Note: the PDK is modified. The flow below ran on ASAP7 with modified .lib files, in which the cells' delays, pin capacitances and power were randomly rescaled. The results are therefore not those of the original ASAP7. The other PDK files (.lef, .gds, wire RC) are unchanged.

<file path="src/rtl/multiplier_seq_u_pkg.sv">
// Shared definitions for the sequential unsigned multiplier: FSM state encodings
// and the default operand width.
`ifndef MULTIPLIER_SEQ_U_PKG_SV
`define MULTIPLIER_SEQ_U_PKG_SV

package multiplier_seq_u_pkg;

    localparam int MUL_DEFAULT_WIDTH = 32;

    typedef enum logic [1:0] {
        MUL_IDLE = 2'd0,
        MUL_BUSY = 2'd1,
        MUL_DONE = 2'd2
    } mul_state_e;

endpackage

`endif

</file>
<file path="src/rtl/multiplier_seq_u_control.sv">
// Control FSM and step counter for the shift-add multiplier: decides when the
// datapath loads operands and when it takes one shift-add step.
module multiplier_seq_u_control
    import multiplier_seq_u_pkg::*;
#(
    parameter int WIDTH = MUL_DEFAULT_WIDTH
) (
    input  logic clk,
    input  logic rst,
    input  logic start,
    output logic load,
    output logic step,
    output logic done,
    output logic busy
);

    localparam int CW = $clog2(WIDTH) + 1;
    localparam logic [CW-1:0] LAST_STEP = CW'(WIDTH - 1);

    mul_state_e    state_reg;
    logic [CW-1:0] count_reg;

    always_ff @(posedge clk) begin
        if (!rst) begin
            state_reg <= MUL_IDLE;
            count_reg <= '0;
        end else begin
            case (state_reg)
                MUL_IDLE, MUL_DONE: begin
                    if (start) begin
                        state_reg <= MUL_BUSY;
                        count_reg <= '0;
                    end
                end
                MUL_BUSY: begin
                    count_reg <= count_reg + 1'b1;
                    // The step taken while count is WIDTH-1 is the last of WIDTH steps.
                    if (count_reg == LAST_STEP) begin
                        state_reg <= MUL_DONE;
                    end
                end
                default: begin
                    state_reg <= MUL_IDLE;
                    count_reg <= '0;
                end
            endcase
        end
    end

    assign load = start && ((state_reg == MUL_IDLE) || (state_reg == MUL_DONE));
    assign step = (state_reg == MUL_BUSY);
    assign done = (state_reg == MUL_DONE);
    assign busy = (state_reg == MUL_BUSY);

endmodule

</file>
<file path="src/rtl/multiplier_seq_u.sv">
// Sequential unsigned shift-add multiplier: one multiplier bit per clock,
// WIDTH-cycle fixed latency, 2*WIDTH-bit product held while finish is high.
module multiplier_seq_u
    import multiplier_seq_u_pkg::*;
#(
    parameter int WIDTH = MUL_DEFAULT_WIDTH
) (
    input  logic               clk,
    input  logic               rst,
    input  logic               start,
    input  logic [WIDTH-1:0]   a,
    input  logic [WIDTH-1:0]   b,
    output logic [2*WIDTH-1:0] product,
    output logic               busy,
    output logic               finish
);

    logic             load;
    logic             step;
    logic             done;
    logic [WIDTH-1:0] m_reg;
    logic [2*WIDTH:0] p_reg;
    logic [WIDTH:0]   sum;

    multiplier_seq_u_control #(
        .WIDTH (WIDTH)
    ) u_control (
        .clk   (clk),
        .rst   (rst),
        .start (start),
        .load  (load),
        .step  (step),
        .done  (done),
        .busy  (busy)
    );

    // The carry bit p_reg[2*WIDTH] is always zero between steps, so the top
    // WIDTH+1 bits are exactly the zero-extended high half.
    always_comb begin
        sum = p_reg[2*WIDTH:WIDTH] + (p_reg[0] ? {1'b0, m_reg} : '0);
    end

    always_ff @(posedge clk) begin
        if (!rst) begin
            m_reg <= '0;
            p_reg <= '0;
        end else if (load) begin
            m_reg <= a;
            p_reg <= {{(WIDTH + 1){1'b0}}, b};
        end else if (step) begin
            p_reg <= {1'b0, sum, p_reg[WIDTH-1:1]};
        end
    end

    assign product = p_reg[2*WIDTH-1:0];
    assign finish  = done;

endmodule

</file>
<file path="config.mk">
export PLATFORM = asap7
export DESIGN_NAME = multiplier_seq_u
export DESIGN_NICKNAME = d
export VERILOG_FILES = /design/src/rtl/multiplier_seq_u_pkg.sv /design/src/rtl/multiplier_seq_u_control.sv /design/src/rtl/multiplier_seq_u.sv
export SDC_FILE = /design/constraint.sdc
export NUM_CORES = 1
export LEC_CHECK = 0
export BUFFER_PORTS_ARGS = -buffer_cell BUFx3_ASAP7_75t_R
export CAP_MARGIN = 15
export CELL_PAD_IN_SITES_DETAIL_PLACEMENT = 1
export CELL_PAD_IN_SITES_GLOBAL_PLACEMENT = 1
export CORE_ASPECT_RATIO = 0.9
export CORE_UTILIZATION = 46
export CORNER = TC
export CTS_BUF_LIST = BUFx8_ASAP7_75t_R
export CTS_CLUSTER_SIZE = 8
export DETAILED_ROUTE_END_ITERATION = 8
export GPL_TIMING_DRIVEN = 0
export PLACE_DENSITY = 0.81
export SETUP_SLACK_MARGIN = 10.0
export SLEW_MARGIN = 20
export SYNTH_ARGS = -nofsm -noshare
export SYNTH_HDL_FRONTEND = slang
export SYNTH_SLANG_ARGS = --single-unit
export TC_NLDM_LIB_FILES = /design/modified/asap7sc7p5t_AO_RVT_TT_nldm_211120.lib /design/modified/asap7sc7p5t_INVBUF_RVT_TT_nldm_220122.lib /design/modified/asap7sc7p5t_OA_RVT_TT_nldm_211120.lib /design/modified/asap7sc7p5t_SIMPLE_RVT_TT_nldm_211120.lib /design/modified/asap7sc7p5t_SEQ_RVT_TT_nldm_220123.lib
</file>
<file path="constraint.sdc">
# times in ps, capacitances in fF
create_clock -name clk -period 1265 [get_ports clk]
set_input_delay 126.5 -clock clk [delete_from_list [all_inputs] [get_ports clk]]
set_output_delay 126.5 -clock clk [all_outputs]
set_load 0.5 [all_outputs]
</file>
<file path="asap7_excerpts/config.mk">
# Some lines of asap7/config.mk
# A value set with ?= is a default, which the design's own settings replace.
export DONT_USE_CELLS          = *x1p*_ASAP7* *xp*_ASAP7*
export DONT_USE_CELLS          += SDF* ICG*
export PLACE_DENSITY ?= 0.60
export MIN_ROUTING_LAYER       ?= M2
export MIN_CLK_ROUTING_LAYER   ?= M4
export MAX_ROUTING_LAYER       ?= M7
</file>
<file path="asap7_excerpts/tech.lef">
# Some lines of asap7/lef/asap7_tech_1x_201209.lef
LAYER M2
  TYPE ROUTING ;
  DIRECTION HORIZONTAL ;
  WIDTH 0.018 ;
  PITCH 0.045 0.036 ;
END M2
LAYER M3
  TYPE ROUTING ;
  DIRECTION VERTICAL ;
  PITCH 0.036 ;
  WIDTH 0.018 ;
END M3
LAYER M4
  TYPE ROUTING ;
  DIRECTION HORIZONTAL ;
  PITCH 0.048 ;
  WIDTH 0.024 ;
END M4
LAYER M5
  TYPE ROUTING ;
  DIRECTION VERTICAL ;
  PITCH 0.048 ;
  WIDTH 0.024 ;
END M5
LAYER M6
  TYPE ROUTING ;
  DIRECTION HORIZONTAL ;
  PITCH 0.064 ;
  WIDTH 0.032 ;
END M6
LAYER M7
  TYPE ROUTING ;
  DIRECTION VERTICAL ;
  PITCH 0.064 ;
  WIDTH 0.032 ;
  TYPE ROUTING ;
  DIRECTION VERTICAL ;
END M7
# Some lines of asap7/lef/asap7sc7p5t_28_R_1x_220121a.lef
SITE asap7sc7p5t
  CLASS CORE ;
  SIZE 0.054 BY 0.270 ;
END asap7sc7p5t
</file>
<file path="asap7_excerpts/setRC.tcl">
# Some lines of asap7/setRC.tcl
# Resistance in kohm and capacitance in fF, per um of wire. Final timing uses extracted values instead.
set_layer_rc -layer M2 -resistance 4.62311E-02 -capacitance 1.84542E-01
set_layer_rc -layer M3 -resistance 3.63251E-02 -capacitance 1.53955E-01
set_layer_rc -layer M4 -resistance 2.03083E-02 -capacitance 1.89434E-01
set_layer_rc -layer M5 -resistance 1.93005E-02 -capacitance 1.71593E-01
set_layer_rc -layer M6 -resistance 1.18619E-02 -capacitance 1.76146E-01
set_layer_rc -layer M7 -resistance 1.25311E-02 -capacitance 1.47030E-01
set_wire_rc -signal -resistance 3.23151E-02 -capacitance 1.73323E-01
set_wire_rc -clock -resistance 5.13971E-02 -capacitance 1.44549E-01
</file>
<file path="asap7_excerpts/modified/cells.lib">
/* Modified .lib (not the original ASAP7 values) */
/* An excerpt, not the whole library; the values are the modified ones that the flow read. Cells:
   for some kinds of gate, the type with the most instances after synthesis (run 1). It also covers
   part of the worst setup path after layout (run 1). Delay tables are given for some arcs of that
   path, cut to the rows and columns near its slews and loads. Where several tables fit an arc's
   edges, the slowest sets its delay; tables that set no delay on this path are left out. The other
   tables are samples, cut to their first index points. All files have the units and conditions of
   the first. Everything else is left out. */
/* /design/modified/asap7sc7p5t_AO_RVT_TT_nldm_211120.lib (modified) */
library (asap7sc7p5t_AO_RVT_TT_nldm_211120) {
  delay_model : table_lookup;
  capacitive_load_unit (1,ff);
  leakage_power_unit : "1pW";
  time_unit : "1ps";
  voltage_unit : "1V";
  input_threshold_pct_fall : 50;
  input_threshold_pct_rise : 50;
  nom_voltage : 0.7;
  output_threshold_pct_fall : 50;
  output_threshold_pct_rise : 50;
  slew_lower_threshold_pct_fall : 10;
  slew_lower_threshold_pct_rise : 10;
  slew_upper_threshold_pct_fall : 90;
  slew_upper_threshold_pct_rise : 90;
  lu_table_template (delay_template_7x7_x1) {
    variable_1 : input_net_transition;
    variable_2 : total_output_net_capacitance;
  }
  cell (AO21x1_ASAP7_75t_R) {
    area : 0.08748;
    leakage_power () {
      value : 121.333;
    }
    pin (Y) {
      direction : output;
      function : "(A1 * A2) + (B)";
      max_capacitance : 46.08;
    }
    pin (A1) {
      direction : input;
      capacitance : 0.622748;
      rise_capacitance : 0.622748;
      fall_capacitance : 0.613176;
    }
    pin (A2) {
      direction : input;
      capacitance : 0.638422;
      rise_capacitance : 0.638422;
      fall_capacitance : 0.637963;
    }
    pin (B) {
      direction : input;
      capacitance : 0.639225;
      rise_capacitance : 0.632251;
      fall_capacitance : 0.639225;
    }
  }
  cell (AOI21x1_ASAP7_75t_R) {
    area : 0.11664;
    pin (Y) {
      direction : output;
      function : "(!A1 * !B) + (!A2 * !B)";
      max_capacitance : 23.04;
      timing () {
        related_pin : "A2";
        timing_sense : negative_unate;
        timing_type : combinational;
        cell_rise (delay_template_7x7_x1) {
          index_1 ("20, 40");
          index_2 ("1.44, 2.88");
          values ( \
            "32.9658, 43.809", \
            "41.0037, 53.4505" \
          );
        }
      }
    }
    pin (A1) {
      direction : input;
      capacitance : 1.24602;
      rise_capacitance : 1.23069;
      fall_capacitance : 1.24602;
    }
    pin (A2) {
      direction : input;
      capacitance : 1.07888;
      rise_capacitance : 1.07888;
      fall_capacitance : 1.07796;
    }
    pin (B) {
      direction : input;
      capacitance : 1.27049;
      rise_capacitance : 1.27049;
      fall_capacitance : 1.26829;
    }
  }
}
/* /design/modified/asap7sc7p5t_INVBUF_RVT_TT_nldm_220122.lib (modified) */
library (asap7sc7p5t_INVBUF_RVT_TT_nldm_211120) {
  lu_table_template (delay_template_7x7_x1) {
    variable_1 : input_net_transition;
    variable_2 : total_output_net_capacitance;
  }
  power_lut_template (power_template_7x7_x1) {
    variable_1 : input_transition_time;
    variable_2 : total_output_net_capacitance;
  }
  cell (BUFx12f_ASAP7_75t_R) {
    area : 0.26244;
    pin (Y) {
      direction : output;
      function : "A";
      max_capacitance : 368.64;
      timing () {
        related_pin : "A";
        timing_sense : positive_unate;
        timing_type : combinational;
        cell_rise (delay_template_7x7_x1) {
          index_1 ("20, 40");
          index_2 ("11.52, 23.04");
          values ( \
            "33.2407, 39.8176", \
            "40.4455, 47.1554" \
          );
        }
      }
    }
    pin (A) {
      direction : input;
      capacitance : 2.06173;
      rise_capacitance : 2.06173;
      fall_capacitance : 2.06044;
    }
  }
  cell (BUFx2_ASAP7_75t_R) {
    area : 0.0729;
    leakage_power () {
      value : 156.89;
    }
    pin (Y) {
      direction : output;
      function : "A";
      max_capacitance : 92.16;
      internal_power () {
        related_pin : "A";
        rise_power (power_template_7x7_x1) {
          index_1 ("5, 10, 20");
          index_2 ("1.44, 2.88");
          values ( \
            "0.208552, 0.218525", \
            "0.204178, 0.213323", \
            "0.195073, 0.200911" \
          );
        }
      }
    }
    pin (A) {
      direction : input;
      capacitance : 0.470166;
      rise_capacitance : 0.470166;
      fall_capacitance : 0.470122;
    }
  }
  cell (INVx1_ASAP7_75t_R) {
    area : 0.04374;
    leakage_power () {
      value : 82.8773;
    }
    pin (Y) {
      direction : output;
      function : "!A";
      max_capacitance : 46.08;
      timing () {
        related_pin : "A";
        timing_sense : negative_unate;
        timing_type : combinational;
        cell_rise (delay_template_7x7_x1) {
          index_1 ("20, 40, 80");
          index_2 ("0.72, 1.44, 2.88");
          values ( \
            "15.9986, 21.0707, 29.2071", \
            "21.6521, 28.5641, 38.9658", \
            "29.0956, 38.8102, 53.4622" \
          );
        }
      }
    }
    pin (A) {
      direction : input;
      capacitance : 0.613729;
      rise_capacitance : 0.613729;
      fall_capacitance : 0.613451;
    }
  }
}
/* /design/modified/asap7sc7p5t_OA_RVT_TT_nldm_211120.lib (modified) */
library (asap7sc7p5t_OA_RVT_TT_nldm_211120) {
  lu_table_template (delay_template_7x7_x1) {
    variable_1 : input_net_transition;
    variable_2 : total_output_net_capacitance;
  }
  power_lut_template (power_template_7x7_x1) {
    variable_1 : input_transition_time;
    variable_2 : total_output_net_capacitance;
  }
  cell (OA211x2_ASAP7_75t_R) {
    area : 0.11664;
    leakage_power () {
      value : 258.267;
    }
    pin (Y) {
      direction : output;
      function : "(A1 * B * C) + (A2 * B * C)";
      max_capacitance : 92.16;
      internal_power () {
        related_pin : "C";
        when : "(!A1 * A2 * B)";
        rise_power (power_template_7x7_x1) {
          index_1 ("5, 10, 20");
          index_2 ("1.44, 2.88");
          values ( \
            "0.178802, 0.184675", \
            "0.176929, 0.182935", \
            "0.175595, 0.18114" \
          );
        }
      }
    }
    pin (A1) {
      direction : input;
      capacitance : 0.449045;
      rise_capacitance : 0.444473;
      fall_capacitance : 0.449045;
    }
    pin (A2) {
      direction : input;
      capacitance : 0.475555;
      rise_capacitance : 0.475319;
      fall_capacitance : 0.475555;
    }
    pin (B) {
      direction : input;
      capacitance : 0.362307;
      rise_capacitance : 0.362307;
      fall_capacitance : 0.356545;
    }
    pin (C) {
      direction : input;
      capacitance : 0.372098;
      rise_capacitance : 0.372098;
      fall_capacitance : 0.364188;
    }
  }
  cell (OA31x2_ASAP7_75t_R) {
    area : 0.2187;
    pin (Y) {
      direction : output;
      function : "(A1 * B1) + (A2 * B1) + (A3 * B1)";
      max_capacitance : 92.16;
      timing () {
        related_pin : "A2";
        timing_sense : positive_unate;
        timing_type : combinational;
        cell_rise (delay_template_7x7_x1) {
          index_1 ("20, 40, 80");
          index_2 ("1.44, 2.88");
          values ( \
            "58.5229, 66.0778", \
            "70.3407, 77.8794", \
            "88.2908, 96.1021" \
          );
        }
      }
    }
    pin (A1) {
      direction : input;
      capacitance : 0.811216;
      rise_capacitance : 0.796318;
      fall_capacitance : 0.811216;
    }
    pin (A2) {
      direction : input;
      capacitance : 0.815412;
      rise_capacitance : 0.802006;
      fall_capacitance : 0.815412;
    }
    pin (A3) {
      direction : input;
      capacitance : 0.978549;
      rise_capacitance : 0.978549;
      fall_capacitance : 0.977196;
    }
    pin (B1) {
      direction : input;
      capacitance : 0.461656;
      rise_capacitance : 0.461656;
      fall_capacitance : 0.454525;
    }
  }
}
/* /design/modified/asap7sc7p5t_SIMPLE_RVT_TT_nldm_211120.lib (modified) */
library (asap7sc7p5t_SIMPLE_RVT_TT_nldm_211120) {
  lu_table_template (delay_template_7x7_x1) {
    variable_1 : input_net_transition;
    variable_2 : total_output_net_capacitance;
  }
  cell (AND2x2_ASAP7_75t_R) {
    area : 0.08748;
    leakage_power () {
      value : 218.688;
    }
    pin (Y) {
      direction : output;
      function : "(A * B)";
      max_capacitance : 92.16;
      timing () {
        related_pin : "A";
        timing_sense : positive_unate;
        timing_type : combinational;
        cell_rise (delay_template_7x7_x1) {
          index_1 ("5, 10, 20");
          index_2 ("1.44, 2.88, 5.76");
          values ( \
            "22.1724, 26.261, 33.3645", \
            "23.5545, 27.6308, 34.7616", \
            "26.1887, 30.2579, 37.3706" \
          );
        }
      }
    }
    pin (A) {
      direction : input;
      capacitance : 0.526825;
      rise_capacitance : 0.526825;
      fall_capacitance : 0.512412;
    }
    pin (B) {
      direction : input;
      capacitance : 0.573691;
      rise_capacitance : 0.573367;
      fall_capacitance : 0.573691;
    }
  }
  cell (FAx1_ASAP7_75t_R) {
    area : 0.20412;
    pin (CON) {
      direction : output;
      function : "(!A * !B) + (!A * !CI) + (!B * !CI)";
      max_capacitance : 46.08;
      timing () {
        related_pin : "CI";
        timing_sense : negative_unate;
        timing_type : combinational;
        when : "(A * !B)";
        cell_fall (delay_template_7x7_x1) {
          index_1 ("20, 40");
          index_2 ("1.44, 2.88, 5.76");
          values ( \
            "25.055, 34.2253, 52.1006", \
            "32.0532, 41.2169, 59.3079" \
          );
        }
      }
    }
    pin (SN) {
      direction : output;
      function : "(A * B * !CI) + (A * !B * CI) + (!A * B * CI) + (!A * !B * !CI)";
      max_capacitance : 46.08;
    }
    pin (A) {
      direction : input;
      capacitance : 1.91831;
      rise_capacitance : 1.91445;
      fall_capacitance : 1.91831;
    }
    pin (B) {
      direction : input;
      capacitance : 2.09655;
      rise_capacitance : 2.09565;
      fall_capacitance : 2.09655;
    }
    pin (CI) {
      direction : input;
      capacitance : 1.56918;
      rise_capacitance : 1.56692;
      fall_capacitance : 1.56918;
    }
  }
  cell (MAJx2_ASAP7_75t_R) {
    area : 0.13122;
    leakage_power () {
      value : 328.39;
    }
    pin (Y) {
      direction : output;
      function : "(A * B) + (A * C) + (B * C)";
      max_capacitance : 92.16;
    }
    pin (A) {
      direction : input;
      capacitance : 0.627499;
      rise_capacitance : 0.627117;
      fall_capacitance : 0.627499;
    }
    pin (B) {
      direction : input;
      capacitance : 1.1841;
      rise_capacitance : 1.17471;
      fall_capacitance : 1.1841;
    }
    pin (C) {
      direction : input;
      capacitance : 1.00696;
      rise_capacitance : 1.00696;
      fall_capacitance : 1.00609;
    }
  }
  cell (NAND2x1_ASAP7_75t_R) {
    area : 0.08748;
    leakage_power () {
      value : 95.7973;
    }
    pin (Y) {
      direction : output;
      function : "(!A) + (!B)";
      max_capacitance : 46.08;
      timing () {
        related_pin : "A";
        timing_sense : negative_unate;
        timing_type : combinational;
        cell_rise (delay_template_7x7_x1) {
          index_1 ("5, 10");
          index_2 ("0.72, 1.44");
          values ( \
            "15.3581, 19.7451", \
            "17.8969, 22.4279" \
          );
        }
      }
    }
    pin (A) {
      direction : input;
      capacitance : 0.802048;
      rise_capacitance : 0.802048;
      fall_capacitance : 0.772717;
    }
    pin (B) {
      direction : input;
      capacitance : 0.802168;
      rise_capacitance : 0.800963;
      fall_capacitance : 0.802168;
    }
  }
  cell (NOR2x1_ASAP7_75t_R) {
    area : 0.08748;
    leakage_power () {
      value : 107.502;
    }
    pin (Y) {
      direction : output;
      function : "(!A * !B)";
      max_capacitance : 46.08;
      timing () {
        related_pin : "A";
        timing_sense : negative_unate;
        timing_type : combinational;
        cell_rise (delay_template_7x7_x1) {
          index_1 ("5, 10");
          index_2 ("0.72, 1.44, 2.88");
          values ( \
            "13.4844, 17.5607, 25.5911", \
            "15.669, 19.7775, 27.8496" \
          );
        }
      }
    }
    pin (A) {
      direction : input;
      capacitance : 0.911238;
      rise_capacitance : 0.877006;
      fall_capacitance : 0.911238;
    }
    pin (B) {
      direction : input;
      capacitance : 0.925634;
      rise_capacitance : 0.925634;
      fall_capacitance : 0.923386;
    }
  }
  cell (OR2x2_ASAP7_75t_R) {
    area : 0.08748;
    leakage_power () {
      value : 330.409;
    }
    pin (Y) {
      direction : output;
      function : "(A) + (B)";
      max_capacitance : 92.16;
    }
    pin (A) {
      direction : input;
      capacitance : 0.526986;
      rise_capacitance : 0.515276;
      fall_capacitance : 0.526986;
    }
    pin (B) {
      direction : input;
      capacitance : 0.541595;
      rise_capacitance : 0.541595;
      fall_capacitance : 0.540341;
    }
  }
  cell (OR3x1_ASAP7_75t_R) {
    area : 0.08748;
    pin (Y) {
      direction : output;
      function : "(A) + (B) + (C)";
      max_capacitance : 46.08;
      timing () {
        related_pin : "C";
        timing_sense : positive_unate;
        timing_type : combinational;
        cell_rise (delay_template_7x7_x1) {
          index_1 ("20, 40, 80, 160");
          index_2 ("1.44, 2.88");
          values ( \
            "25.8149, 32.6279", \
            "31.0729, 37.9362", \
            "38.1211, 44.8594", \
            "47.3482, 54.2145" \
          );
        }
      }
    }
    pin (A) {
      direction : input;
      capacitance : 0.615169;
      rise_capacitance : 0.615169;
      fall_capacitance : 0.612988;
    }
    pin (B) {
      direction : input;
      capacitance : 0.575184;
      rise_capacitance : 0.563413;
      fall_capacitance : 0.575184;
    }
    pin (C) {
      direction : input;
      capacitance : 0.575482;
      rise_capacitance : 0.562612;
      fall_capacitance : 0.575482;
    }
  }
  cell (XNOR2x1_ASAP7_75t_R) {
    area : 0.17496;
    pin (Y) {
      direction : output;
      function : "(A * B) + (!A * !B)";
      max_capacitance : 46.08;
      timing () {
        related_pin : "B";
        timing_sense : positive_unate;
        timing_type : combinational;
        when : "A";
        cell_rise (delay_template_7x7_x1) {
          index_1 ("20, 40, 80, 160");
          index_2 ("0.72, 1.44, 2.88");
          values ( \
            "42.4616, 46.235, 52.8595", \
            "49.4046, 53.3435, 60.1721", \
            "60.0202, 64.1034, 71.0354", \
            "74.5899, 78.9486, 86.1613" \
          );
        }
      }
    }
    pin (A) {
      direction : input;
      capacitance : 1.3828;
      rise_capacitance : 1.35259;
      fall_capacitance : 1.3828;
    }
    pin (B) {
      direction : input;
      capacitance : 1.37988;
      rise_capacitance : 1.36995;
      fall_capacitance : 1.37988;
    }
  }
  cell (XNOR2x2_ASAP7_75t_R) {
    area : 0.16038;
    leakage_power () {
      value : 248.364;
    }
    pin (Y) {
      direction : output;
      function : "(A * B) + (!A * !B)";
      max_capacitance : 92.16;
    }
    pin (A) {
      direction : input;
      capacitance : 0.885116;
      rise_capacitance : 0.881238;
      fall_capacitance : 0.885116;
    }
    pin (B) {
      direction : input;
      capacitance : 0.855717;
      rise_capacitance : 0.855717;
      fall_capacitance : 0.760551;
    }
  }
}
/* /design/modified/asap7sc7p5t_SEQ_RVT_TT_nldm_220123.lib (modified) */
library (asap7sc7p5t_SEQ_RVT_TT_nldm_220123) {
  lu_table_template (delay_template_7x7) {
    variable_1 : input_net_transition;
    variable_2 : total_output_net_capacitance;
  }
  power_lut_template (passive_power_template_7x1) {
    variable_1 : input_transition_time;
  }
  cell (DFFHQNx1_ASAP7_75t_R) {
    area : 0.2916;
    leakage_power () {
      value : 268.792;
    }
    pin (QN) {
      direction : output;
      function : "IQN";
      max_capacitance : 46.08;
      timing () {
        related_pin : "CLK";
        timing_sense : non_unate;
        timing_type : rising_edge;
        cell_rise (delay_template_7x7) {
          index_1 ("20, 40");
          index_2 ("1.44, 2.88");
          values ( \
            "64.1268, 73.0959", \
            "70.2322, 79.2077" \
          );
        }
      }
    }
    pin (CLK) {
      direction : input;
      capacitance : 0.394031;
      rise_capacitance : 0.393808;
      fall_capacitance : 0.394031;
      internal_power () {
        when : "(!D * !QN)";
        fall_power (passive_power_template_7x1) {
          index_1 ("5, 10, 20");
          values ( \
            "0.608267, 0.604629, 0.598376" \
          );
        }
      }
    }
    pin (D) {
      direction : input;
      capacitance : 0.463822;
      rise_capacitance : 0.463822;
      fall_capacitance : 0.461236;
    }
    ff (IQN,IQNN) {
      clocked_on : "CLK";
      next_state : "!D";
    }
  }
}
</file>
# results with the modified .lib
Word level (Yosys, flattened, before mapping)
Index checks and enable logic that the tools add are counted.
W data, S select, Z words.
{"block": "op_classes", "addsub": 2, "eq_ne": 5, "n_mux": 8, "bitwise": 1, "n_reduce_logical": 7}
{"cell": "$mux W32", "count": 3}
{"cell": "$add A32 B32 Y33", "count": 1}
{"cell": "$pmux W6 S2", "count": 1}
{"cell": "$add A6 B1 Y6 const B", "count": 1}
{"cell": "$eq A6 B5 Y1 const B", "count": 1}
{"cell": "$mux W6", "count": 1}
{"cell": "$mux W2", "count": 2}
{"cell": "$pmux W2 S2", "count": 1}
{"cell": "$reduce_or A2 Y1", "count": 2}
{"cell": "$eq A2 B1 Y1 const B", "count": 1}
{"cell": "$eq A2 B2 Y1 const B", "count": 1}
{"cell": "$logic_not A2 Y1", "count": 1}
{"cell": "$ne A2 B1 Y1 const B", "count": 1}
{"cell": "$ne A2 B2 Y1 const B", "count": 1}
{"cell": "$reduce_and A2 Y1", "count": 1}
{"cell": "$reduce_bool A2 Y1", "count": 1}
{"cell": "$logic_and A1 B1 Y1", "count": 1}
{"cell": "$logic_or A1 B1 Y1", "count": 1}
{"cell": "$not A1 Y1", "count": 1}
{"block": "totals", "ff_bits": 104, "inputBits": 67, "out_inout_bits": 66}

Depth between registers and ports, before layout
Gate-level depths: netlist (run 1).
{"block": "depth", "depth_word": 4, "depth_mapped": 18, "ltp_nobuf": 11}

By module
Synthesis (run 1) repeated with hierarchy kept, for this count alone.
{"block": "hier_totals", "hier_cells": 1128, "hier_area_um2": 132.211}
{"module": "multiplier_seq_u", "n_inst": 1, "cells_each": 1078, "area_each_um2": 125.957, "seq_area_each_um2": 27.994}
{"module": "multiplier_seq_u_control", "n_inst": 1, "cells_each": 50, "area_each_um2": 6.255, "seq_area_each_um2": 2.333}

Worst setup path after synthesis (run 1)
No wires, ideal clock.
{"block": "synth_timing", "path_type": "reg-to-reg", "startpoint": "register p_reg[0]", "endpoint": "register p_reg[59]", "arrival_ps": 898.4, "slack_ps": 345.2, "stages_incl_launch_ff": 19, "path_buffers": 7, "period_less_slack_ps": 919.8, "cell_sequence": "DFFHQNx1 -> BUFx12f -> BUFx12f -> BUFx12f -> BUFx6f -> BUFx2 -> BUFx2 -> OR3x1 -> FAx1 -> INVx1 -> OA31x2 -> AO31x2 -> AOI22x1 -> AO21x1 -> AO21x2 -> AOI21x1 -> XNOR2x1 -> OA211x2 -> BUFx3"}
{"block": "synth_via", "elab_chain_cells": 2}
{"item": "start, declared", "line": "multiplier_seq_u.sv:22", "text": "logic [2*WIDTH:0] p_reg;"}
{"item": "start signal, assigned", "line": "multiplier_seq_u.sv:49", "text": "p_reg <= {{(WIDTH + 1){1'b0}}, b};"}
{"item": "start signal, assigned", "line": "multiplier_seq_u.sv:51", "text": "p_reg <= {1'b0, sum, p_reg[WIDTH-1:1]};"}
{"item": "$mux W32", "line": "multiplier_seq_u.sv:40", "text": "sum = p_reg[2*WIDTH:WIDTH] + (p_reg[0] ? {1'b0, m_reg} : '0);"}
{"item": "$add A32 B32 Y33", "line": "multiplier_seq_u.sv:40"}
Every way passes these cells.
A chain may end at the register's enable or synchronous reset.

Worst setup path in the final report (run 1)
Ends and elaborated chain as after synthesis.

Cells and area after synthesis (run 1), for the excerpt's cell types
{"lib_cell": "INVx1", "count": 122, "area_um2": 5.336}
{"lib_cell": "BUFx2", "count": 109, "area_um2": 7.946}
{"lib_cell": "DFFHQNx1", "count": 104, "area_um2": 30.326}
{"lib_cell": "OA211x2", "count": 60, "area_um2": 6.998}
{"lib_cell": "AO21x1", "count": 55, "area_um2": 4.811}
{"lib_cell": "NAND2x1", "count": 52, "area_um2": 4.549}
{"lib_cell": "NOR2x1", "count": 47, "area_um2": 4.112}
{"lib_cell": "AND2x2", "count": 39, "area_um2": 3.412}
{"lib_cell": "XNOR2x2", "count": 37, "area_um2": 5.934}
{"lib_cell": "OR2x2", "count": 18, "area_um2": 1.575}
{"lib_cell": "MAJx2", "count": 16, "area_um2": 2.100}
{"lib_cell": "OR3x1", "count": 15, "area_um2": 1.312}
{"lib_cell": "AOI21x1", "count": 13, "area_um2": 1.516}
{"lib_cell": "XNOR2x1", "count": 5, "area_um2": 0.875}
{"lib_cell": "BUFx12f", "count": 3, "area_um2": 0.787}
{"lib_cell": "OA31x2", "count": 2, "area_um2": 0.437}
{"lib_cell": "FAx1", "count": 1, "area_um2": 0.204}
{"lib_cell": "other types (24)", "count": 236, "area_um2": 28.985}
{"lib_cell": "all cells", "count": 934, "area_um2": 111.216}

Cell delays on the worst setup path of the routed design (run 1)
Loads are pin plus wire capacitance. Wire resistance can move a delay away from a plain table lookup.
{"block": "layout_path_start", "path_type": "reg-to-reg", "launch_clock_arrival_ps": 83.9}
{"lib_cell": "DFFHQNx1", "pins": "CLK -> QN", "edge_in_out": "rise -> rise", "input_wire_delay_ps": 0.0, "in_slew_ps": 29.0, "fanout": 1, "load_fF": 2.12, "cell_delay_ps": 71.0, "t_out_ps": 154.9}
{"lib_cell": "BUFx12f", "pins": "A -> Y", "edge_in_out": "rise -> rise", "input_wire_delay_ps": 0.2, "in_slew_ps": 35.0, "fanout": 10, "load_fF": 12.87, "cell_delay_ps": 38.5, "t_out_ps": 193.5}
{"lib_cell": "BUFx12f", "pins": "A -> Y", "edge_in_out": "rise -> rise", "input_wire_delay_ps": 1.9, "in_slew_ps": 24.7, "fanout": 10, "load_fF": 14.47, "cell_delay_ps": 35.4, "t_out_ps": 230.9}
{"lib_cell": "BUFx12f", "pins": "A -> Y", "edge_in_out": "rise -> rise", "input_wire_delay_ps": 3.6, "in_slew_ps": 27.7, "fanout": 10, "load_fF": 12.03, "cell_delay_ps": 35.8, "t_out_ps": 270.2}
{"lib_cell": "BUFx6f", "pins": "A -> Y", "edge_in_out": "rise -> rise", "input_wire_delay_ps": 0.5, "in_slew_ps": 22.2, "fanout": 10, "load_fF": 12.09, "cell_delay_ps": 39.1, "t_out_ps": 309.8}
{"lib_cell": "BUFx2", "pins": "A -> Y", "edge_in_out": "rise -> rise", "input_wire_delay_ps": 0.8, "in_slew_ps": 33.8, "fanout": 10, "load_fF": 11.99, "cell_delay_ps": 68.5, "t_out_ps": 379.1}
{"lib_cell": "BUFx2", "pins": "A -> Y", "edge_in_out": "rise -> rise", "input_wire_delay_ps": 2.3, "in_slew_ps": 87.0, "fanout": 10, "load_fF": 9.37, "cell_delay_ps": 76.5, "t_out_ps": 457.8}
{"lib_cell": "OR3x1", "pins": "C -> Y", "edge_in_out": "rise -> rise", "input_wire_delay_ps": 1.5, "in_slew_ps": 69.6, "fanout": 2, "load_fF": 2.45, "cell_delay_ps": 40.9, "t_out_ps": 500.2}
{"lib_cell": "FAx1", "pins": "CI -> CON", "edge_in_out": "rise -> fall", "input_wire_delay_ps": 0.3, "in_slew_ps": 30.2, "fanout": 2, "load_fF": 1.98, "cell_delay_ps": 31.9, "t_out_ps": 532.4}
{"lib_cell": "INVx1", "pins": "A -> Y", "edge_in_out": "fall -> rise", "input_wire_delay_ps": 0.5, "in_slew_ps": 48.1, "fanout": 3, "load_fF": 2.80, "cell_delay_ps": 41.2, "t_out_ps": 574.1}
{"lib_cell": "OA31x2", "pins": "A2 -> Y", "edge_in_out": "rise -> rise", "input_wire_delay_ps": 0.2, "in_slew_ps": 49.2, "fanout": 2, "load_fF": 1.98, "cell_delay_ps": 77.3, "t_out_ps": 651.6}
{"lib_cell": "AO31x2", "pins": "A2 -> Y", "edge_in_out": "rise -> rise", "input_wire_delay_ps": 0.2, "in_slew_ps": 31.1, "fanout": 3, "load_fF": 2.72, "cell_delay_ps": 57.4, "t_out_ps": 709.2}
{"lib_cell": "AOI22x1", "pins": "B2 -> Y", "edge_in_out": "rise -> fall", "input_wire_delay_ps": 0.5, "in_slew_ps": 36.2, "fanout": 2, "load_fF": 1.78, "cell_delay_ps": 41.4, "t_out_ps": 751.1}
{"lib_cell": "AO21x1", "pins": "A1 -> Y", "edge_in_out": "fall -> fall", "input_wire_delay_ps": 0.1, "in_slew_ps": 62.3, "fanout": 3, "load_fF": 3.73, "cell_delay_ps": 87.0, "t_out_ps": 838.2}
{"lib_cell": "AO21x2", "pins": "A1 -> Y", "edge_in_out": "fall -> fall", "input_wire_delay_ps": 1.1, "in_slew_ps": 60.8, "fanout": 2, "load_fF": 2.84, "cell_delay_ps": 83.4, "t_out_ps": 922.7}
{"lib_cell": "AOI21x1", "pins": "A2 -> Y", "edge_in_out": "fall -> rise", "input_wire_delay_ps": 0.6, "in_slew_ps": 33.4, "fanout": 2, "load_fF": 2.28, "cell_delay_ps": 45.2, "t_out_ps": 968.5}
{"lib_cell": "XNOR2x1", "pins": "B -> Y", "edge_in_out": "rise -> rise", "input_wire_delay_ps": 0.2, "in_slew_ps": 64.3, "fanout": 1, "load_fF": 0.56, "cell_delay_ps": 55.0, "t_out_ps": 1023.7}
{"lib_cell": "OA211x2", "pins": "A2 -> Y", "edge_in_out": "rise -> rise", "input_wire_delay_ps": 0.0, "in_slew_ps": 36.3, "fanout": 1, "load_fF": 1.32, "cell_delay_ps": 65.7, "t_out_ps": 1089.4}
{"lib_cell": "BUFx3", "pins": "A -> Y", "edge_in_out": "rise -> rise", "input_wire_delay_ps": 0.2, "in_slew_ps": 28.4, "fanout": 1, "load_fF": 0.62, "cell_delay_ps": 31.0, "t_out_ps": 1120.6}
{"block": "layout_path_end", "arrival_ps": 1120.6, "t_required_ps": 1337.8, "slack_ps": 217.1}

# results with the modified .lib
==> summary.txt, run 1 <==
# H-tree levels -> 3
Worst-Skew Late Latency -> 86 ps
Final min period -> 1048 ps
cells on worst reg2reg path -> 18
Site Rows -> 54
TritonCTS Buffers -> 9
crit path DAT -> 1121 ps
CTS clk-pin slew, worst paths -> 32 ps
Crit Path Category -> register to register
asr flop ratio synth -> 0
crit-path most repeated cell -> BUFx12f
max_cap viols -> 0
total track usage -> 0.107
CTS root buf -> BUFx8
flops & latches, synth -> 104
xor and xnor area share after synthesis -> 0.0872
Internal -> 0.192 mW
Power Density -> 2090 nW/um2
Reg power frac -> 0.441
Logic pwr share -> 0.293
total number of vias -> 8,746
DRT Pass-1 Iters -> 5
worst rel slew slack -> 0.564
Clock power frac -> 0.267
critical path required time -> 1338 ps
main combinational cell family by area after synthesis -> compound AO/OA/AOI/OAI gates
vias in the first global route -> 8,246
Yosys Warn Count -> 1
Post-CTS Setup Bufs -> 0
Chip Height -> 16.8 um
status -> complete, no violations
first-pass GRT wire length -> 4250 um
Hold Violations, Final -> 0
critical path peak fanout -> 10
post-synth top area share -> 0.273
Clock Skew -> 5.37 ps
post-synth top area cell -> DFFHQNx1
sw frac -> 0.288
power consumption -> 0.270 mW
DR iter-0 viols -> 163
routed wl M3 -> 1270 um
commonest non-fill, non-tap cell in the layout -> BUFx3
Hold Path Stages -> 3
Gates resized, CTS repair -> 0
Final period util -> 0.828
PortBufs -> 131
clk buf depth -> 2
M2 wire length -> 1160 um
worst min path class -> input port to register
Compound-Gate Fraction of Synth Area -> 0.293
Netlist cell types -> 41
RSZ-0062 raised after global routing -> no
Slowest-stage cell, CP -> AO21x1
syn nets -> 1,002
crit end category -> register
setup TNS -> 0 ps
Area Growth Syn to Fin -> 16.0%
DP Wirelength -> 2130 um
RePlAce Congestion -> 0.589
IO Count -> 133
Setup crit start kind -> register
initial core utilization -> 0.466
most frequent cells in the layout -> BUFx3 (139), INVx1 (122), BUFx2 (109)
Core Area -> 239 um2
sequential fraction of the synthesis area -> 0.273
fillers -> 1,754
total grt overflow -> 0
die footprint -> 308 um2
crit-path cells -> BUFx12f -> BUFx12f -> BUFx12f -> BUFx6f -> BUFx2 -> BUFx2 -> OR3x1 -> FAx1 -> INVx1 -> OA31x2 -> AO31x2 -> AOI22x1 -> AO21x1 -> AO21x2 -> AOI21x1 -> XNOR2x1 -> OA211x2 -> BUFx3
fin. max-slew vios -> 0
Post-Route WL -> 2750 um
P_leak -> 161 nW
average wire per standard cell -> 2.31 um
Final Setup Violations -> 0
ranking of synthesized cells by area -> DFFHQNx1 (27%), BUFx2 (7.1%), OA211x2 (6.3%)
Residual DRC -> 0
n_diodes -> 0
clk sinks -> 104
CTS tree -> done
area share of fa/ha/maj cells after synthesis -> 0.0207
Synth Flop Type -> DFFHQNx1
Worst Hold Margin -> 96.4 ps
sw power -> 0.0778 mW
Fmax achieved -> 0.954 GHz
worst slew pin tran -> 140 ps
Die Wd -> 18.4 um
largest net degree at the start of global routing -> 22
simple-gate portion of the synthesized area -> 0.189
DR vias/cell -> 7.36
max reg flops -> 64
Synth Instances -> 934
slowest stage delay, CP -> 87 ps
layout cell share with drive strength beyond 1 -> 0.466
DR WL M4 -> 215 um
Final nets -> 1,144
Avg Cell Area, Syn -> 0.119 um2
Cell Area, Synth -> 111 um2
Hold Buf Count CTS -> 0
Final ANT Viol Nets -> 0
VDD IR max -> 847 uV
cell usage after synthesis, types with 29 or more instances:
master and count:
AND2x2 39, AND3x1 31, AO21x1 55, AO221x1 35
BUFx2 109, DFFHQNx1 104, INVx1 122, NAND2x1 52
NOR2x1 47, OA211x2 60, OA21x2 29, OAI21x1 46
XNOR2x2 37
per-stage QoR:
stage	setup WS, ps	std cells	util	instance area, um2
global placement	235	1173	0.527	126
global route	187	1189	0.541	129
CTS	221	1189	0.541	129
finish	217	1189	0.541	129
detailed placement	222	1173	0.527	126
floorplan	345	934	-	111
critical path, delay by kind of cell (launching register included):
family	cells	cell delay, ps
flip-flops	1	71
AND/OR/NAND/NOR	1	41
AO/OA/AOI/OAI	7	457
adder cells (fa/ha/maj)	1	32
XOR/XNOR	1	55
buffers and inverters	8	366
cells by family after synthesis:
kind of cell             Yosys count
adder cells (fa/ha/maj)           17
XOR/XNOR                          60
AO/OA/AOI/OAI                    277
flip-flops                       104
buffers and inverters            247
AND/OR/NAND/NOR                  229
power groups by stage:
stage | combinational, mW | sequential [mW] | clock, mW
detailed placement | 0.0791 | 0.123 | 0
CTS | 0.0793 | 0.119 | 0.0729
global placement | 0.0785 | 0.123 | 0
finish | 0.0790 | 0.119 | 0.0720
floorplan | 0.0580 | 0.122 | 0
global route | 0.0826 | 0.119 | 0.0754
final timing paths:
kind / from / to / slack, ps
setup / recovery: p_reg[0]$_SDFFE_PN0P_ / p_reg[59]$_SDFFE_PP0P_ / 217
hold reg to reg: u_control.count_reg[2]$_SDFFE_PN0P_ / u_control.count_reg[2]$_SDFFE_PN0P_ / 106
hold / removal: start / u_control.count_reg[2]$_SDFFE_PN0P_ / 96
setup reg to reg: p_reg[0]$_SDFFE_PN0P_ / p_reg[59]$_SDFFE_PP0P_ / 217
metal layers:
layer  track usage  vias to the layer above  part of all wire
M1               -                     3396                 -
M7               0                        -                 0
M5          0.0283                        0             0.039
M6               0                        0                 0
M4          0.0247                      107             0.078
M2           0.262                     4814              0.42
M3           0.208                      429              0.46
cell type report:
type | count | area (um2) | area share
Clock buffer | 9 | 1.57 | 0.0122
Buffer | 123 | 9.84 | 0.0763
Tap cell | 108 | 3.15 | 0.0244
Clock inverter | 7 | 1.62 | 0.0125
Timing Repair Buffer | 131 | 11.5 | 0.0888
Sequential cell | 104 | 30.3 | 0.235
Inverter | 124 | 5.45 | 0.0423
Multi-Input combinational cell | 583 | 65.6 | 0.508
Power figures use the tool's default switching activity.
==> run 2, diff against run 1 <==
--- a/config.mk
+++ b/config.mk
@@ -10,13 +10,13 @@
 export CELL_PAD_IN_SITES_DETAIL_PLACEMENT = 1
 export CELL_PAD_IN_SITES_GLOBAL_PLACEMENT = 1
 export CORE_ASPECT_RATIO = 0.9
-export CORE_UTILIZATION = 46
+export CORE_UTILIZATION = 42
 export CORNER = TC
 export CTS_BUF_LIST = BUFx8_ASAP7_75t_R
 export CTS_CLUSTER_SIZE = 8
 export DETAILED_ROUTE_END_ITERATION = 8
 export GPL_TIMING_DRIVEN = 0
-export PLACE_DENSITY = 0.81
+export PLACE_DENSITY = 0.78
 export SETUP_SLACK_MARGIN = 10.0
 export SLEW_MARGIN = 20
 export SYNTH_ARGS = -nofsm -noshare
==> constraint.sdc (replaced) <==
# times in ps, capacitances in fF
create_clock -name clk -period 933 [get_ports clk]
set_input_delay 93.3 -clock clk [delete_from_list [all_inputs] [get_ports clk]]
set_output_delay 93.3 -clock clk [all_outputs]
set_load 0.5 [all_outputs]
# results with the modified .lib
==> run 2 against run 1 <==
Net effect:
- die area increased by 8.4%
- clock-buffer cell count increased by 1
- wire length increased by 2.1%
- combinational power increased by 35%
- cell area about the same
- maximum frequency increased by 18%
- sequential share of layout area about the same
- clock skew increased by 0.63 ps
- first-iteration DRC count increased by 11%
- power increased by 34%
- sequential power increased by 35%
- utilization decreased by 4.3 points
- critical path type unchanged
==> summary.txt, run 2 (same netlist as run 1, synthesis figures left out) <==
Worst-Skew Late Latency -> 85 ps
total grt overflow -> 0
Power Density -> 2800 nW/um2
Worst Hold Margin -> 63.5 ps
r2r setup slk -> 46 ps
initial core utilization -> 0.430
final instance area -> 129 um2
multi-input logic area -> 65.6 um2
Final nets -> 1,151
Logic pwr share -> 0.297
Die Wd -> 19.2 um
Final min period -> 887 ps
largest net degree at the start of global routing -> 20
sw frac -> 0.277
max reg flops -> 64
VDD IR max -> 820 uV
total track usage -> 0.102
Placed Instance Area -> 126 um2
Residual DRC -> 0
worst min path class -> input port to register
Core Area -> 259 um2
n_diodes -> 0
first-pass GRT wire length -> 4280 um
clk buf depth -> 2
DP Wirelength -> 2140 um
commonest non-fill, non-tap cell in the layout -> BUFx3
Hold Path Stages -> 3
P_leak -> 162 nW
RePlAce Congestion -> 0.590
worst rel slew slack -> 0.528
PortBufs -> 131
Hold Violations, Final -> 0
register area -> 30.3 um2
Site Rows -> 56
die footprint -> 334 um2
Hold Buf Count CTS -> 0
Final Setup Violations -> 0
cells on worst reg2reg path -> 16
most frequent cells in the layout -> BUFx3 (148), INVx1 (123), BUFx2 (107)
R2R Path End -> p_reg[59]$_SDFFE_PP0P_
Area Growth Syn to Fin -> 15.9%
status -> complete, no violations
average wire per standard cell -> 2.34 um
Final ANT Viol Nets -> 0
Clock Skew -> 6.00 ps
worst slack at placement -> -111 ps
Fmax achieved -> 1.13 GHz
Internal -> 0.261 mW
Reg power frac -> 0.448
# H-tree levels -> 3
DR vias/cell -> 7.28
DR iter-0 viols -> 181
TritonCTS Buffers -> 9
Final WS setup -> 46.3 ps
crit path DAT -> 969 ps
Hold Crit Endpoint -> u_control.count_reg[2]$_SDFFE_PN0P_
max_cap viols -> 0
sw power -> 0.0998 mW
Worst Hold Launch -> start
CTS tree -> done
critical path required time -> 1015 ps
worst slew pin tran -> 151 ps
Crit Path Category -> register to register
fillers -> 1,834
clk sinks -> 104
Post-Route WL -> 2810 um
DRT Pass-1 Iters -> 3
IO Count -> 133
critical path peak fanout -> 28
total number of vias -> 8,730
Clock power frac -> 0.255
Setup crit start kind -> register
vias in the first global route -> 8,312
Final period util -> 0.950
CTS clk-pin slew, worst paths -> 28 ps
Chip Height -> 17.4 um
fin. max-slew vios -> 0
layout cell share with drive strength beyond 1 -> 0.471
RR Startpoint -> p_reg[0]$_SDFFE_PN0P_
RSZ-0062 raised after global routing -> no
crit end category -> register
CTS root buf -> BUFx8
run 2: worst max path at each step:
stage / to / slack [ps] / from
floorplan: p_reg[59]$_SDFFE_PP0P_ / 13 / p_reg[0]$_SDFFE_PN0P_
global placement: p_reg[59]$_SDFFE_PP0P_ / -106 / p_reg[0]$_SDFFE_PN0P_
detailed placement: p_reg[59]$_SDFFE_PP0P_ / -111 / p_reg[0]$_SDFFE_PN0P_
CTS: p_reg[59]$_SDFFE_PP0P_ / 13 / p_reg[0]$_SDFFE_PN0P_
global route: p_reg[59]$_SDFFE_PP0P_ / 23 / p_reg[0]$_SDFFE_PN0P_
finish: p_reg[59]$_SDFFE_PP0P_ / 46 / p_reg[0]$_SDFFE_PN0P_
run 2: metrics by stage:
stage / util / power (mW) / setup TNS, ps / cells
final: 0.498 / 0.361 / 0 / 1200
after global routing: 0.498 / 0.371 / 0 / 1200
after CTS: 0.496 / 0.362 / 0 / 1193
after detailed placement: 0.487 / 0.275 / -411 / 1177
after global placement: 0.487 / 0.274 / -365 / 1177
after floorplan: - / 0.244 / 0 / 934
run 2: critical path, stage by stage, from the launching register on:
cell and delay, ps:
DFFHQNx1 70, BUFx12f 41, BUFx12f 36, BUFx12f 38
BUFx12f 42, OR3x1 52, FAx1 38, INVx1 38
OA31x2 67, AO31x2 56, AOI22x1 45, AO21x2 68
AO21x2 64, AOI21x1 44, XNOR2x1 57, OA211x2 75
BUFx3 34
run 2: routing by layer:
layer	GRT usage	part of all wire	routed length (um)
M2	0.242	0.43	1200
M3	0.197	0.46	1290
M4	0.0325	0.080	223
M5	0.0237	0.032	89
M6	0	0	0
M7	0	0	0
run 2: power by group through the flow:
stage	Sequential (mW)	Combinational, mW	Clock, mW
finish	0.161	0.107	0.0919
global placement	0.167	0.107	0
detailed placement	0.167	0.107	0
global route	0.162	0.112	0.0968
CTS	0.161	0.108	0.0931
floorplan	0.166	0.0786	0
run 2: final cells by class:
| type | count | share of cell area |
|---|---|---|
| Inverter | 124 | 0.0423 |
| Timing Repair Buffer | 140 | 0.0950 |
| Clock buffer | 10 | 0.0136 |
| Buffer | 121 | 0.0761 |
| Clock inverter | 6 | 0.00362 |
| Multi-Input combinational cell | 583 | 0.509 |
| Tap cell | 112 | 0.0253 |
| Sequential cell | 104 | 0.235 |
run 2: what timing repair did:
action	CTS	global route
endpoints found under the setup margin	11	3
gates cloned	0	0
pin swaps	1	10
setup buffers	1	8
resized for setup	5	1
==> run 3, diff against run 2 <==
--- a/config.mk
+++ b/config.mk
@@ -10,13 +10,13 @@
 export CELL_PAD_IN_SITES_DETAIL_PLACEMENT = 1
 export CELL_PAD_IN_SITES_GLOBAL_PLACEMENT = 1
 export CORE_ASPECT_RATIO = 0.9
-export CORE_UTILIZATION = 42
+export CORE_UTILIZATION = 46
 export CORNER = TC
 export CTS_BUF_LIST = BUFx8_ASAP7_75t_R
 export CTS_CLUSTER_SIZE = 8
 export DETAILED_ROUTE_END_ITERATION = 8
 export GPL_TIMING_DRIVEN = 0
-export PLACE_DENSITY = 0.78
+export PLACE_DENSITY = 0.81
 export SETUP_SLACK_MARGIN = 10.0
 export SLEW_MARGIN = 20
 export SYNTH_ARGS = -nofsm -noshare
==> constraint.sdc (replaced) <==
# times in ps, capacitances in fF
create_clock -name clk -period 960 [get_ports clk]
set_input_delay 96 -clock clk [delete_from_list [all_inputs] [get_ports clk]]
set_output_delay 96 -clock clk [all_outputs]
set_load 0.5 [all_outputs]
# results with the modified .lib
==> run 3 against run 2 <==
Net effect:
- clock-buffer cell count down 1
- critical path depth unchanged
- sequential share of layout area about the same
- non-clock buffer count down 8
- wire length down 2.5%
- sequential cell count unchanged
- sequential power down 2%
- clock power up 3.2%
- critical path type unchanged
==> summary.txt, run 3 (same netlist as run 1, synthesis figures left out) <==
status -> complete, no violations
VDD IR max -> 1110 uV
average wire per standard cell -> 2.30 um
n_diodes -> 0
TritonCTS Buffers -> 9
layout cell share with drive strength beyond 1 -> 0.467
die footprint -> 308 um2
first-pass GRT wire length -> 4240 um
crit end category -> register
Hold Buf Count CTS -> 0
DR vias/cell -> 7.36
Crit Path Category -> register to register
clk buf depth -> 2
Hold Violations, Final -> 0
Chip Height -> 16.8 um
Final period util -> 0.947
fin. max-slew vios -> 0
# H-tree levels -> 3
DR iter-0 viols -> 181
total grt overflow -> 0
Logic pwr share -> 0.292
DRT Pass-1 Iters -> 6
P_leak -> 161 nW
Worst-Skew Late Latency -> 86 ps
max_cap viols -> 0
Residual DRC -> 0
Clock power frac -> 0.267
Area Growth Syn to Fin -> 16.0%
Internal -> 0.253 mW
largest net degree at the start of global routing -> 22
Core Area -> 239 um2
final core utilization -> 0.541
most frequent cells in the layout -> BUFx3 (140), INVx1 (122), BUFx2 (107)
critical path required time -> 1033 ps
RePlAce Congestion -> 0.589
Final Setup Violations -> 0
Post-Route WL -> 2740 um
fillers -> 1,751
CTS root buf -> BUFx8
Die Wd -> 18.4 um
sw power -> 0.102 mW
Final min period -> 909 ps
worst slew pin tran -> 143 ps
Clock Skew -> 5.65 ps
critical path peak fanout -> 28
PortBufs -> 131
DP Wirelength -> 2130 um
Fmax achieved -> 1.10 GHz
Final nets -> 1,143
IO Count -> 133
Final ANT Viol Nets -> 0
CTS tree -> done
crit path DAT -> 982 ps
Power Density -> 2750 nW/um2
vias in the first global route -> 8,220
commonest non-fill, non-tap cell in the layout -> BUFx3
RSZ-0062 raised after global routing -> no
total track usage -> 0.107
Site Rows -> 54
worst min path class -> input port to register
worst rel slew slack -> 0.553
CTS clk-pin slew, worst paths -> 32 ps
power consumption -> 0.355 mW
sw frac -> 0.288
Reg power frac -> 0.441
initial core utilization -> 0.466
clk sinks -> 104
total number of vias -> 8,742
Setup crit start kind -> register
max reg flops -> 64
[run 3: changes by cell type in the layout (fill, tap and decap cells not counted), sizes merged]
cell     previous run  this run
BUF               271       262
CKINVDC             0         4
INV               130       127
[run 3: cell type report]
type,instances,area [um2],area share
Buffer,121,9.70,0.0752
Inverter,124,5.45,0.0423
Timing Repair Buffer,132,11.5,0.0895
Tap cell,108,3.15,0.0244
Multi-Input combinational cell,583,65.6,0.509
Sequential cell,104,30.3,0.235
Clock buffer,9,1.57,0.0122
Clock inverter,7,1.62,0.0125
[run 3: power by group through the flow]
stage | clock network, mW | registers (mW) | logic (mW)
6_report | 0.0948 | 0.157 | 0.104
5_1_grt | 0.0994 | 0.157 | 0.108
4_1_cts | 0.0961 | 0.157 | 0.104
3_5_place_dp | 0 | 0.162 | 0.104
3_3_place_gp | 0 | 0.162 | 0.103
2_1_floorplan | 0 | 0.161 | 0.0764
[run 3: routing by layer]
metal  up-vias  global-route usage  wire length [um]
M3         426               0.207              1270
M5           0              0.0279               106
M2        4813               0.261              1150
M6           0                   0                 0
M1        3394                   -                 -
M4         109              0.0241               214
M7           -                   0                 0
[run 3: critical path, stage by stage (launching register included)]
cell and delay (ps):
DFFHQNx1 71, BUFx12f 39, BUFx12f 36, BUFx12f 36, BUFx6f 54, OR3x1 42
FAx1 32, INVx1 41, OA31x2 77, AO31x2 58, AOI22x1 42, AO21x2 86
AO21x2 72, AOI21x1 45, XNOR2x1 55, OA211x2 66, BUFx3 31
[run 3: path summary, 6_finish.rpt]
path	depth (start not counted)	slack, ps	endpoint	startpoint
hold reg to reg	2	106	u_control.count_reg[2]$_SDFFE_PN0P_	u_control.count_reg[2]$_SDFFE_PN0P_
hold / removal	3	66	u_control.count_reg[2]$_SDFFE_PN0P_	start
setup reg to reg	16	51	p_reg[59]$_SDFFE_PP0P_	p_reg[0]$_SDFFE_PN0P_
setup / recovery	16	51	p_reg[59]$_SDFFE_PP0P_	p_reg[0]$_SDFFE_PN0P_
[run 3: metrics by stage]
stage               setup TNS (ps)  hold WS, ps  setup WS [ps]  instances  instance area (um2)
floorplan                        0          103           40.2        934                  111
global placement              -151          105          -70.0       1173                  126
detailed placement            -204          107          -83.5       1173                  126
CTS                              0         63.2           10.0       1188                  129
global route                     0         62.7           25.2       1188                  129
finish                           0         66.0           51.0       1188                  129
[run 3: what timing repair did]
| action | CTS | global route |
|---|---|---|
| pin swaps | 1 | 1 |
| gates resized for setup | 2 | 0 |
| setup buffers | 0 | 1 |
| setup endpoints to repair | 6 | 2 |
| cloned | 0 | 0 |
